$ cat src/rtl/bcd_stopwatch_lap.sv
// bcd_stopwatch_lap: parametrised BCD stopwatch (MM..M:SS) with push-button
// edge detection, pause-and-clear, a rollover pulse and an optional lap
// register.
//
// Optional feature macro: STOPWATCH_LAP_EN
//   defined   -> a lap press in RUN captures the displayed time into lap_bcd
//   undefined -> lap_bcd is tied to zero and lap presses in RUN are ignored;
//                the lap/clear button still clears the time from PAUSE
//
// time_bcd / lap_bcd layout: [3:0] seconds ones, [7:4] seconds tens (0..5),
// then one nibble per minute digit, least significant first.

module bcd_stopwatch_lap #(
    parameter int MIN_DIGITS = 2,          // BCD minute digits, 1..4
    parameter int TICK_DIV   = 100000000,  // clk cycles per count step, >= 1
    parameter int TICK_W     = 27          // prescaler width, 2^TICK_W >= TICK_DIV
) (
    input  logic                        clk,
    input  logic                        reset,    // asynchronous, active low
    input  logic                        enable,
    input  logic                        push_m,   // start/stop button level
    input  logic                        push_l,   // lap/clear button level
    output logic [4*(MIN_DIGITS+2)-1:0] time_bcd,
    output logic [4*(MIN_DIGITS+2)-1:0] lap_bcd,
    output logic                        running,
    output logic                        wrap
);

    localparam int NUM_DIGITS = MIN_DIGITS + 2;
    localparam int TIME_W     = 4 * NUM_DIGITS;

    localparam logic [TICK_W-1:0] TICK_LAST = TICK_W'(TICK_DIV - 1);
    localparam logic [TICK_W-1:0] TICK_ONE  = TICK_W'(1);

    localparam logic [1:0] ST_IDLE  = 2'd0;
    localparam logic [1:0] ST_READY = 2'd1;
    localparam logic [1:0] ST_RUN   = 2'd2;
    localparam logic [1:0] ST_PAUSE = 2'd3;

    // Largest legal value of a digit: seconds tens stops at 5, all others at 9.
    function automatic logic [3:0] digit_max(input int idx);
        return (idx == 1) ? 4'd5 : 4'd9;
    endfunction

    logic              push_m_d;
    logic              push_l_d;
    logic              m_rise;
    logic              l_rise;

    logic [1:0]        state;
    logic [1:0]        state_next;
    logic [TICK_W-1:0] prescaler;
    logic [TICK_W-1:0] prescaler_next;
    logic [TIME_W-1:0] time_q;
    logic [TIME_W-1:0] time_next;
    logic [TIME_W-1:0] time_inc;
    logic              all_max;
    logic              tick;
    logic              wrap_next;

    // Rising edges of the (already debounced, synchronous) buttons.
    assign m_rise = push_m & ~push_m_d;
    assign l_rise = push_l & ~push_l_d;

    // One prescaler period has elapsed while running.
    assign tick = (state == ST_RUN) && (prescaler == TICK_LAST);

    // Button history; reset to 1 so a button held through reset is not seen as a press.
    // NOTE: every register is written with <= so all flops sample the pre-edge values together.
    always_ff @(posedge clk or negedge reset) begin
        if (!reset) begin
            push_m_d <= 1'b1;
            push_l_d <= 1'b1;
        end else begin
            push_m_d <= push_m;
            push_l_d <= push_l;
        end
    end

    // BCD ripple increment of the displayed time; all_max ends high only when every digit rolled over.
    always_comb begin
        // NOTE: defaults on every path first, so no latch is inferred.
        time_inc = time_q;
        all_max  = 1'b1;
        for (int i = 0; i < NUM_DIGITS; i++) begin
            if (all_max) begin
                if (time_q[4*i +: 4] == digit_max(i)) begin
                    time_inc[4*i +: 4] = 4'd0;
                end else begin
                    time_inc[4*i +: 4] = time_q[4*i +: 4] + 4'd1;
                    all_max            = 1'b0;
                end
            end
        end
    end

    // Next-state, next-time and prescaler decisions; enable low overrides everything.
    always_comb begin
        state_next     = state;
        time_next      = time_q;
        prescaler_next = prescaler;
        wrap_next      = 1'b0;

        if (!enable) begin
            state_next     = ST_IDLE;
            time_next      = '0;
            prescaler_next = '0;
        end else begin
            case (state)
                ST_IDLE: begin
                    state_next     = ST_READY;
                    time_next      = '0;
                    prescaler_next = '0;
                end

                ST_READY: begin
                    // Lap/clear presses have nothing to act on here.
                    if (m_rise) begin
                        state_next = ST_RUN;
                    end
                end

                ST_RUN: begin
                    // The increment due on this edge is applied even when stopping.
                    if (tick) begin
                        prescaler_next = '0;
                        time_next      = time_inc;
                        wrap_next      = all_max;
                    end else begin
                        prescaler_next = prescaler + TICK_ONE;
                    end
                    if (m_rise) begin
                        state_next = ST_PAUSE;
                    end
                end

                ST_PAUSE: begin
                    // Start/stop wins over a simultaneous clear.
                    if (m_rise) begin
                        state_next = ST_RUN;
                    end else if (l_rise) begin
                        state_next     = ST_READY;
                        time_next      = '0;
                        prescaler_next = '0;
                    end
                end

                default: begin
                    state_next     = ST_IDLE;
                    time_next      = '0;
                    prescaler_next = '0;
                end
            endcase
        end
    end

    // Main state, time, prescaler and registered status outputs.
    always_ff @(posedge clk or negedge reset) begin
        if (!reset) begin
            state     <= ST_IDLE;
            time_q    <= '0;
            prescaler <= '0;
            running   <= 1'b0;
            wrap      <= 1'b0;
        end else begin
            state     <= state_next;
            time_q    <= time_next;
            prescaler <= prescaler_next;
            running   <= (state_next == ST_RUN);
            wrap      <= wrap_next;
        end
    end

    assign time_bcd = time_q;

`ifdef STOPWATCH_LAP_EN
    logic [TIME_W-1:0] lap_q;

    // Lap capture of the pre-increment time in RUN; a coincident start/stop press drops it.
    always_ff @(posedge clk or negedge reset) begin
        if (!reset) begin
            lap_q <= '0;
        end else if (enable && (state == ST_RUN) && l_rise && !m_rise) begin
            lap_q <= time_q;
        end
    end

    assign lap_bcd = lap_q;
`else
    assign lap_bcd = '0;
`endif

endmodule

$ cat config.mk
export PLATFORM = asap7
export DESIGN_NAME = bcd_stopwatch_lap
export DESIGN_NICKNAME = d
export VERILOG_FILES = /design/src/rtl/bcd_stopwatch_lap.sv
export SDC_FILE = /design/constraint.sdc
export NUM_CORES = 1
export LEC_CHECK = 0
export BUFFER_PORTS_ARGS = -buffer_cell BUFx4_ASAP7_75t_R
export CAP_MARGIN = 20
export CORE_UTILIZATION = 50
export CORNER = BC
export DETAILED_ROUTE_END_ITERATION = 10
export GPL_ROUTABILITY_DRIVEN = 0
export GPL_TIMING_DRIVEN = 0
export PLACE_DENSITY_LB_ADDON = 0.2
export SLEW_MARGIN = 10
export SYNTH_ARGS = -nofsm -noshare
export SYNTH_HDL_FRONTEND = slang
export SYNTH_SLANG_ARGS = --single-unit
$ cat constraint.sdc
# times in ps, capacitances in fF
create_clock -name clk -period 480 [get_ports clk]
set_input_delay 48 -clock clk [delete_from_list [all_inputs] [get_ports clk]]
set_output_delay 48 -clock clk [all_outputs]
set_load 5 [all_outputs]
# Word level (Yosys, flattened, before mapping)

Cells that the tools add are included.
W data, S select, Z words.

Output and inout port bits: 34
Register bits: 49
Input bits: 5
Word-level logic and storage cells: 75

Multiplexer cells: 33
Equality and inequality tests: 16
Reduce and logical (&&, ||, !) cells: 7
Add/subtract/negate cells: 5
Bitwise gates (word level): 4

Operators by type and width:

| operator                | count |
|---|---|
| $mux W27                | 4 |
| $pmux W27 S3            | 1 |
| $mux W16                | 4 |
| $pmux W16 S3            | 1 |
| $mux W4                 | 7 |
| $add A27 B1 Y27 const B | 1 |
| $eq A27 B27 Y1 const B  | 1 |
| $add A4 B1 Y4 const B   | 4 |
| $reduce_and A5 Y1       | 3 |
| $eq A4 B4 Y1 const B    | 3 |
| $mux W1                 | 10 |
| $mux W2                 | 5 |
| $ne A3 B2 Y1 const B    | 3 |
| $ne A3 B3 Y1 const B    | 3 |
| $pmux W2 S4             | 1 |
| $eq A2 B2 Y1 const B    | 3 |
| $eq A4 B3 Y1 const B    | 1 |
| $ne A4 B1 Y1 const B    | 1 |
| $reduce_and A4 Y1       | 1 |
| $reduce_and A3 Y1       | 1 |
| $and A1 B1 Y1           | 2 |
| $eq A2 B1 Y1 const B    | 1 |
| $logic_not A2 Y1        | 1 |
| $not A1 Y1              | 2 |
| $logic_and A1 B1 Y1     | 1 |

# Depth between registers and ports, before layout

Gate-level depths: netlist (run 1).

Depth in word-level cells: 8
Depth in mapped cells: 8
Mapped depth without buffers: 6

# Worst setup path after synthesis (run 1)

Ideal clock, no wire load.

Kind: register to register
Start: register prescaler[0]
End: register time_q[3] (netlist: time_bcd[3])
Data arrival time: 224.4 ps
Path slack: 240.9 ps
Clock period less this slack: 239.1 ps
Stages on the path, launching flop included: 8
Data required time: 465.2 ps
Setup time: 14.8 ps
Buffers on the path: 1
Cells stage by stage: DFFASRHQNx1 OR4x1 OR5x1 OR3x2 AO21x2 BUFx6f OAI21x1 AND3x2

Longest elaborated chain between the ends: 4

Ends and longest elaborated chain:

| item                               | line | text |
|---|---|---|
| start: declaration                 | 52   | `logic [TICK_W-1:0] prescaler;` |
| start signal: assignment           | 168  | `prescaler <= prescaler_next;` |
| $eq A27 B27 Y1                     | 66   | `assign tick = (state == ST_RUN) && (prescaler == TICK_LAST);` |
| $logic_and A1 B1 Y1                | 66   |  |
| $ne A3 B3 Y1 (no source line)      | -    |  |
| $reduce_and A4 Y1 (no source line) | -    |  |
| end signal: assignment             | 167  | `time_q <= time_next;` |
| end: declaration                   | 54   | `logic [TIME_W-1:0] time_q;` |

No other way between the ends.
A chain may end at the register's enable or synchronous reset.

# Worst setup path in the final report (run 1)

Same ends and word-level chain as after synthesis.

==> results of run 1 <==
==> logic make-up (layout without fill, tap and decap cells) <==
logic type,Yosys count,count (layout),synth area share
other,2,65,0.00212
XOR/XNOR,6,6,0.0233
buffers and inverters,49,79,0.0704
AO/OA/AOI/OAI,52,52,0.137
AND/OR/NAND/NOR,140,140,0.317
flip-flops,49,49,0.450
==> Yosys cell counts (all sizes together) <==
cell        n
DFFASRHQN  49
AND3       26
INV        26
OR3        24
BUF        23
NAND2      20
OR4        20
AND2       15
AO21       15
OAI21      13
NOR2       11
OA21        9
AOI21       8
OR2         7
OR5         7
AND4        6
OA211       4
XNOR2       3
XOR2        3
AND5        2
AO32        2
NOR3        2
AO31        1
TIEHI       1
TIELO       1
==> critical path, cell delays in order, from the launching register on <==
cell and delay [ps]:
DFFASRHQNx1 60, OR4x1 40, OR5x1 37, OR3x2 31, AO21x2 26, BUFx6f 19, OAI21x1 10, AND3x2 20
==> layer usage <==
metal	vias up	part of all wire	GRT usage
M7	-	0	0
M5	0	0.031	0.0208
M2	1627	0.38	0.173
M3	159	0.49	0.155
M4	27	0.094	0.0207
M1	1153	-	-
M6	0	0	0
==> path summary, 6_finish.rpt <==
| path | end | start | cells past startpoint | slack (ps) |
|---|---|---|---|---|
| max | time_bcd[3]$_DFFE_PN0P_ | prescaler[0]$_DFFE_PN0P_ | 7 | 225 |
| min | push_m_d$_DFF_PN1_ | push_m | 1 | 6 |
| max reg2reg | time_bcd[3]$_DFFE_PN0P_ | prescaler[0]$_DFFE_PN0P_ | 7 | 225 |
| min reg2reg | prescaler[24]$_DFFE_PN0P_ | prescaler[24]$_DFFE_PN0P_ | 1 | 40 |
| max in group asynchronous | push_m_d$_DFF_PN1_ | reset | 1 | 420 |
| min in group asynchronous | running$_DFF_PN0_ | reset | 1 | 16 |
==> flip-flops by register name, indices dropped and copies added, names as in the netlist <==
signal / cells
running: 1
time_bcd: 16
push_l_d: 1
state: 2
push_m_d: 1
wrap: 1
prescaler: 27
==> cell type report <==
cell class	instances	area share
buffer	23	0.0361
clock buffer	7	0.0125
clock inverter	1	0.00149
inverter	26	0.0233
multi-input combinational	198	0.403
sequential	49	0.380
tap	66	0.0394
tie	65	0.0582
timing repair buffer	22	0.0460
==> power groups by stage <==
stage          sequential [mW]  clock [mW]  combinational [mW]
2_1_floorplan           0.0909           0              0.0253
3_3_place_gp            0.0910           0              0.0316
3_5_place_dp            0.0910           0              0.0318
4_1_cts                 0.0881      0.0769              0.0318
5_1_grt                 0.0883      0.0813              0.0337
6_report                0.0881      0.0764              0.0320
==> summary.md, run 1 <==
| Metric | Value |
|---|---|
| Status | finished clean |
| Via count | 2,966 |
| WP data arrival | 287 ps |
| Clk slew on worst S/H paths | 32 ps |
| Power density over the cells | 4020 mW/mm² |
| CP max FO | 10 |
| Layout net count | 395 |
| Share of cells above drive strength 1 | 0.253 |
| Via/cell ratio | 6.49 |
| DIE WIDTH | 11.1 µm |
| Total congestion overflow | 0 |
| Final Cell Area | 48.8 µm² |
| Clk pwr share | 0.389 |
| Drt first pass iters | 4 |
| Final TNS setup | 0 ps |
| Die area | 123 µm² |
| Clock sinks | 49 |
| Vias in the first global route | 2,796 |
| M4 Routed Length | 70 µm |
| Mapped cell area | 41.2 µm² |
| Cts bufs inserted | 5 |
| Final worst slack | 225 ps |
| Top cell type's share of synthesized area | 0.450 |
| Residual DRC | 0 |
| Final Hold Vio Count | 0 |
| Worst Path Required | 512 ps |
| Post-route M2 wirelength | 281 µm |
| Core ar. | 80.4 µm² |
| Setup crit end kind | flop |
| Logic gate share of total power | 0.163 |
| Yosys cell types | 30 |
| Final HPWL DP | 563 µm |
| Initial Util | 0.513 |
| Placed Instances | 449 |
| Clock tree buffer depth | 2 |
| Synthesized flop and latch total | 49 |
| Endpoints failing setup | 0 |
| Maximum number of pins on one net before global-route repair | 50 |
| Post-CTS Setup Inserts | 0 |
| TritonCTS clock tree | built |
| Register Area | 18.6 µm² |
| P_sw | 72.4 µW |
| Biggest area consumer among synthesized cells | DFFASRHQNx1 |
| Yosys warns | 1 |
| Most frequent cells in the layout | 49 x DFFASRHQNx1, 49 x TIEHIx1, 27 x BUFx2, 26 x INVx1, 25 x AND3x1 |
| Setup WS pre-CTS | 231 ps |
| Post-Syn Instances | 298 |
| Tightest Pin Transition | 90.9 ps |
| Root Driver | BUFx2 |
| Tightest Hold Check Type | in -> reg |
| Post-Route WL | 742 µm |
| Crit path launch type | flop |
| Peak supply drop | 1.47 mV |
| Fin Hold WS | 6.25 ps |
| Lkg Pwr | 23.2 nW |
| H-tree depth | 2 |
| DR WL/cell | 1.62 µm |
| Total GRT Usage | 0.0757 |
| Net Sw Frac | 0.369 |
| Layout area overhead | 18.5% |
| Top cells by area, synth | DFFASRHQNx1 45%, AND3x1 5.3%, OR4x1 5.0%, OR3x1 4.9%, NAND2x1 4.2% |
| Tcrit/Tclk final | 0.532 |
| Cell Rows | 33 |
| Slew Limit Fails | 0 |
| Pwr Total | 196 µW |
| Min Tclk post-route | 255 ps |
| IO buf count | 22 |
| Hold-fix buffers, CTS | 0 |
| Max Cap Violations | 0 |
| M3 wire len | 367 µm |
| Drt first-iter violations | 118 |
| Die Span Y | 11.1 µm |
| Multi-input gate area | 19.7 µm² |
| Post-route antenna net violation count | 0 |
| Placed cell area | 48.2 µm² |
| First-pass GRT wire length | 1.23 mm |
| Unrepaired setup endpoints after global routing | false |
| Internal power | 124 µW |
| Critical setup path kind | reg -> reg |
| Antenna cells | 0 |
| Fmax | 3920 MHz |
| Sequential power share | 0.449 |
| Post-cts sizing count | 0 |
| Synthesized area per cell | 0.138 µm² |
| Filler cells | 469 |
| Slew headroom | 0.716 |
| Worst-Skew Late Latency | 44 ps |
| Final Skew | 5.78 ps |
| Ports | 39 |
| Fin util | 0.608 |
| Final non-filler cell total | 457 |
| Post-synthesis sequential area ratio | 0.450 |
Note: power is estimated with default switching activity, not from simulation.
==> run 2, diff against run 1 <==
clock period = 220 ps   (was 480 ps; I/O delays follow)
==> summary.md, run 2 (same netlist as run 1, synthesis figures left out) <==
| Metric | Value |
|---|---|
| Status | finished, violations left |
| Failing checks | setup timing |
| Clock tree buffer depth | 2 |
| Vias in the first global route | 2,820 |
| Residual DRC | 0 |
| Lkg Pwr | 28.8 nW |
| Antenna cells | 0 |
| Worst-Skew Late Latency | 42 ps |
| Fin Hold WS | 1.41 ps |
| Worst Path Required | 249 ps |
| Final non-filler cell total | 495 |
| Depth of the most critical reg-to-reg path | 7 |
| M3 wire len | 385 µm |
| First-pass GRT wire length | 1.25 mm |
| CP max FO | 5 |
| Root Driver | BUFx2 |
| Power density over the cells | 8060 mW/mm² |
| Clock sinks | 49 |
| Total congestion overflow | 0 |
| Cell Rows | 33 |
| Unrepaired setup endpoints after global routing | true |
| Setup crit end kind | flop |
| Max Cap Violations | 0 |
| Tightest Pin Transition | 94.3 ps |
| Fmax | 4210 MHz |
| Post-route M2 wirelength | 301 µm |
| Drt first pass iters | 4 |
| Layout net count | 433 |
| Placed cell area | 48.2 µm² |
| Final HPWL DP | 559 µm |
| Tcrit/Tclk final | 1.08 |
| Crit Reg-Reg Startpoint | prescaler[13]$_DFFE_PN0P_ |
| Via/cell ratio | 6.40 |
| Most frequent cells in the layout | 49 x DFFASRHQNx1, 49 x TIEHIx1, 34 x BUFx2, 30 x BUFx3, 26 x INVx1 |
| IO buf count | 22 |
| Max reg flops | 27 |
| Drt first-iter violations | 69 |
| Slew headroom | 0.705 |
| Die Span Y | 11.1 µm |
| Maximum number of pins on one net before global-route repair | 50 |
| Cts bufs inserted | 5 |
| Reg with most FFs | prescaler |
| Fin util | 0.654 |
| Endpoints failing setup | 40 |
| DIE WIDTH | 11.1 µm |
| Placed Instances | 449 |
| Min Tclk post-route | 237 ps |
| DR WL/cell | 1.58 µm |
| WP data arrival | 266 ps |
| Slew Limit Fails | 0 |
| TritonCTS clock tree | built |
| R2R Path End | time_bcd[1]$_DFFE_PN0P_ |
| Layout area overhead | 27.5% |
| Die area | 123 µm² |
| Share of cells above drive strength 1 | 0.331 |
| H-tree depth | 2 |
| Critical setup path kind | reg -> reg |
| Initial Util | 0.513 |
| Pwr Total | 424 µW |
| Via count | 3,170 |
| Post-Route WL | 784 µm |
| Total GRT Usage | 0.0780 |
| Peak supply drop | 3.05 mV |
| Crit path launch type | flop |
| Tightest Hold Check Type | in -> async |
| Ports | 39 |
| Final Cell Area | 52.6 µm² |
| Post-route antenna net violation count | 0 |
| Core ar. | 80.4 µm² |
| R2R setup slack | -17 ps |
| Final Skew | 4.92 ps |
| Final Hold Vio Count | 0 |
| Final worst slack | -17.3 ps |
| Clk slew on worst S/H paths | 31 ps |
| M4 Routed Length | 72 µm |
run 2: routing by layer:
metal  share of wire  GRT usage  vias up
M3              0.49      0.151      198
M7                 0          0        -
M5             0.032     0.0253        0
M6                 0          0        0
M2              0.38      0.188     1714
M1                 -          -     1229
M4             0.092     0.0191       29
run 2: area by class of cell:
cell class                      count  area [µm²]
Buffer                             23        1.84
Sequential cell                    49        18.6
Tap cell                           66        1.92
Multi-Input combinational cell    198        19.9
Clock buffer                        8       0.583
Inverter                           26        1.14
Timing Repair Buffer               60        5.77
Tie cell                           65        2.84
Fill cell                         463        27.8
run 2: timing repair:
item                                    in CTS  in global routing
hold endpoints to repair                    50                  0
endpoints found under the setup margin      43                 43
hold buffers                                 6                  0
cloned                                       0                  0
resized for setup                            9                  2
pin swaps                                   19                 16
setup buffers                               19                 13
run 2: per-stage QoR:
| step | setup slack [ps] | setup TNS [ps] |
|---|---|---|
| 3_3_place_gp | -28.4 | -452 |
| 2_1_floorplan | -17.8 | -68.6 |
| 5_1_grt | -21.2 | -441 |
| 6_report | -17.3 | -296 |
| 3_5_place_dp | -28.4 | -451 |
| 4_1_cts | -22.1 | -454 |
run 2: how the worst max path moves through the flow:
stage,start,to,cells past startpoint
2_1_floorplan,prescaler[0]$_DFFE_PN0P_,time_bcd[3]$_DFFE_PN0P_,7
3_3_place_gp,prescaler[0]$_DFFE_PN0P_,time_bcd[3]$_DFFE_PN0P_,7
3_5_place_dp,prescaler[0]$_DFFE_PN0P_,time_bcd[3]$_DFFE_PN0P_,7
4_1_cts,prescaler[13]$_DFFE_PN0P_,time_bcd[1]$_DFFE_PN0P_,7
5_1_grt,prescaler[13]$_DFFE_PN0P_,time_bcd[1]$_DFFE_PN0P_,7
6_report,prescaler[13]$_DFFE_PN0P_,time_bcd[1]$_DFFE_PN0P_,7
run 2: report_power, final:
part           total [mW]  internal, mW  switching (mW)
registers           0.191         0.189         0.00213
logic              0.0826        0.0303          0.0523
clock network       0.150        0.0482           0.101
run 2: critical path, cell delays in order (launching register included):
cell and delay [ps]:
DFFASRHQNx1 56, OR4x1 36, OR5x1 35, OR3x2 29
AO21x2 23, BUFx3 16, OAI21x1 8, OA211x2 20
==> run 3, diff against run 2 <==
CORE_UTILIZATION = 28   (was 50)
==> summary.md, run 3 (same netlist as run 1, synthesis figures left out) <==
| Metric | Value |
|---|---|
| Worst Path Required | 253 ps |
| Layout net count | 434 |
| Drt first-iter violations | 43 |
| Critical setup path kind | reg -> reg |
| Layout area overhead | 29.2% |
| Cts bufs inserted | 5 |
| Logic gate share of total power | 0.187 |
| Unrepaired setup endpoints after global routing | true |
| Drt first pass iters | 3 |
| Clk slew on worst S/H paths | 20 ps |
| R2R setup slack | -16 ps |
| Maximum number of pins on one net before global-route repair | 50 |
| DIE WIDTH | 14.1 µm |
| First-pass GRT wire length | 1.34 mm |
| Net Sw Frac | 0.350 |
| Final Hold Vio Count | 0 |
| Peak supply drop | 3.21 mV |
| Final Cell Area | 53.3 µm² |
| Post-Route WL | 836 µm |
| Antenna cells | 0 |
| Tightest Hold Check Type | in -> async |
| Total congestion overflow | 0 |
| P_sw | 158 µW |
| Power density over the cells | 8460 mW/mm² |
| Final Skew | 2.92 ps |
| Share of cells above drive strength 1 | 0.330 |
| Final HPWL DP | 600 µm |
| Failing checks | setup timing |
| Final TNS setup | -330 ps |
| IO buf count | 22 |
| Fin Hold WS | 0.429 ps |
| Tightest Pin Transition | 105 ps |
| CP max FO | 5 |
| Slew headroom | 0.671 |
| Via/cell ratio | 6.03 |
| Die area | 200 µm² |
| Clock tree buffer depth | 2 |
| Reg with most FFs | prescaler |
| Lkg Pwr | 28.7 nW |
| Depth of the most critical reg-to-reg path | 7 |
| Fmax | 4240 MHz |
| Final worst slack | -16.1 ps |
| R2R Path End | time_bcd[3]$_DFFE_PN0P_ |
| Clock sinks | 49 |
| TritonCTS clock tree | built |
| Internal power | 293 µW |
| Cell Rows | 44 |
| Min Tclk post-route | 236 ps |
| Sequential power share | 0.425 |
| Initial Util | 0.287 |
| Total GRT Usage | 0.0524 |
| Die Span Y | 14.1 µm |
| Crit path launch type | flop |
| Crit Reg-Reg Startpoint | prescaler[14]$_DFFE_PN0P_ |
| DR WL/cell | 1.61 µm |
| Tcrit/Tclk final | 1.07 |
| Most frequent cells in the layout | 49 x DFFASRHQNx1, 49 x TIEHIx1, 31 x BUFx3, 28 x BUFx2, 27 x BUFx4 |
| Setup crit end kind | flop |
| Ports | 39 |
| Max Cap Violations | 0 |
| Residual DRC | 0 |
| Max reg flops | 27 |
| Pwr Total | 451 µW |
| Setup WS pre-CTS | -32.0 ps |
| Via count | 3,121 |
| WP data arrival | 269 ps |
| Vias in the first global route | 2,810 |
| Core ar. | 144 µm² |
| Root Driver | BUFx4 |
| Placed cell area | 48.9 µm² |
| Post-route antenna net violation count | 0 |
| Slew Limit Fails | 0 |
| Endpoints failing setup | 40 |
| H-tree depth | 2 |
| Clk pwr share | 0.388 |
| Status | finished, violations left |
| Worst-Skew Late Latency | 44 ps |
## run 3: area by class of cell
class / instances / area (µm²)
plain buffers: 23 / 1.91
clock buffers: 8 / 0.729
fillers: 754 / 90.4
inverters: 26 / 1.14
multi-input cells: 198 / 19.8
flip-flops and latches: 49 / 18.6
well taps: 88 / 2.57
tie cells: 65 / 2.84
repair buffers: 61 / 5.74
## run 3: repair_timing
action,4_1_cts,5_1_grt
pin swaps,11,10
setup buffers,13,19
hold buffers,6,0
endpoints found under the hold margin,50,0
cloned,0,1
setup endpoints to repair,42,42
gates resized for setup,3,5
## run 3: per-stage QoR
step,utilization,instances
4_1_cts,0.358,498
2_1_floorplan,-,361
5_1_grt,0.371,518
6_report,0.371,518
3_3_place_gp,0.340,471
3_5_place_dp,0.340,471
## run 3: worst max path at each step
stage | startpoint | endpoint | slack, ps | cells past startpoint
3_3_place_gp | prescaler[0]$_DFFE_PN0P_ | time_bcd[3]$_DFFE_PN0P_ | -30 | 7
3_5_place_dp | prescaler[0]$_DFFE_PN0P_ | time_bcd[3]$_DFFE_PN0P_ | -32 | 7
2_1_floorplan | prescaler[0]$_DFFE_PN0P_ | time_bcd[3]$_DFFE_PN0P_ | -18 | 7
4_1_cts | prescaler[13]$_DFFE_PN0P_ | time_bcd[3]$_DFFE_PN0P_ | -24 | 7
6_report | prescaler[14]$_DFFE_PN0P_ | time_bcd[3]$_DFFE_PN0P_ | -16 | 7
5_1_grt | prescaler[14]$_DFFE_PN0P_ | time_bcd[3]$_DFFE_PN0P_ | -21 | 7
## run 3: routing by layer
layer	up-vias	routed length, µm	GRT usage
M7	-	0	0
M6	0	0	0
M5	0	27	0.0180
M4	26	47	0.0152
M3	103	403	0.101
M2	1761	358	0.122
M1	1231	-	-
## run 3: power groups by stage
stage,clock network (mW),logic (mW),registers [mW]
floorplan,0,0.0552,0.198
global placement,0,0.0699,0.199
detailed placement,0,0.0701,0.199
CTS,0.182,0.0816,0.192
global route,0.190,0.0891,0.192
finish,0.175,0.0843,0.192
## run 3: critical path, cell delays in order (launching register included)
cell	delay, ps
DFFASRHQNx1	51
OR4x1	38
OR5x1	36
OR3x2	30
AO21x2	24
BUFx6f	16
OAI21x1	8
AND3x2	20
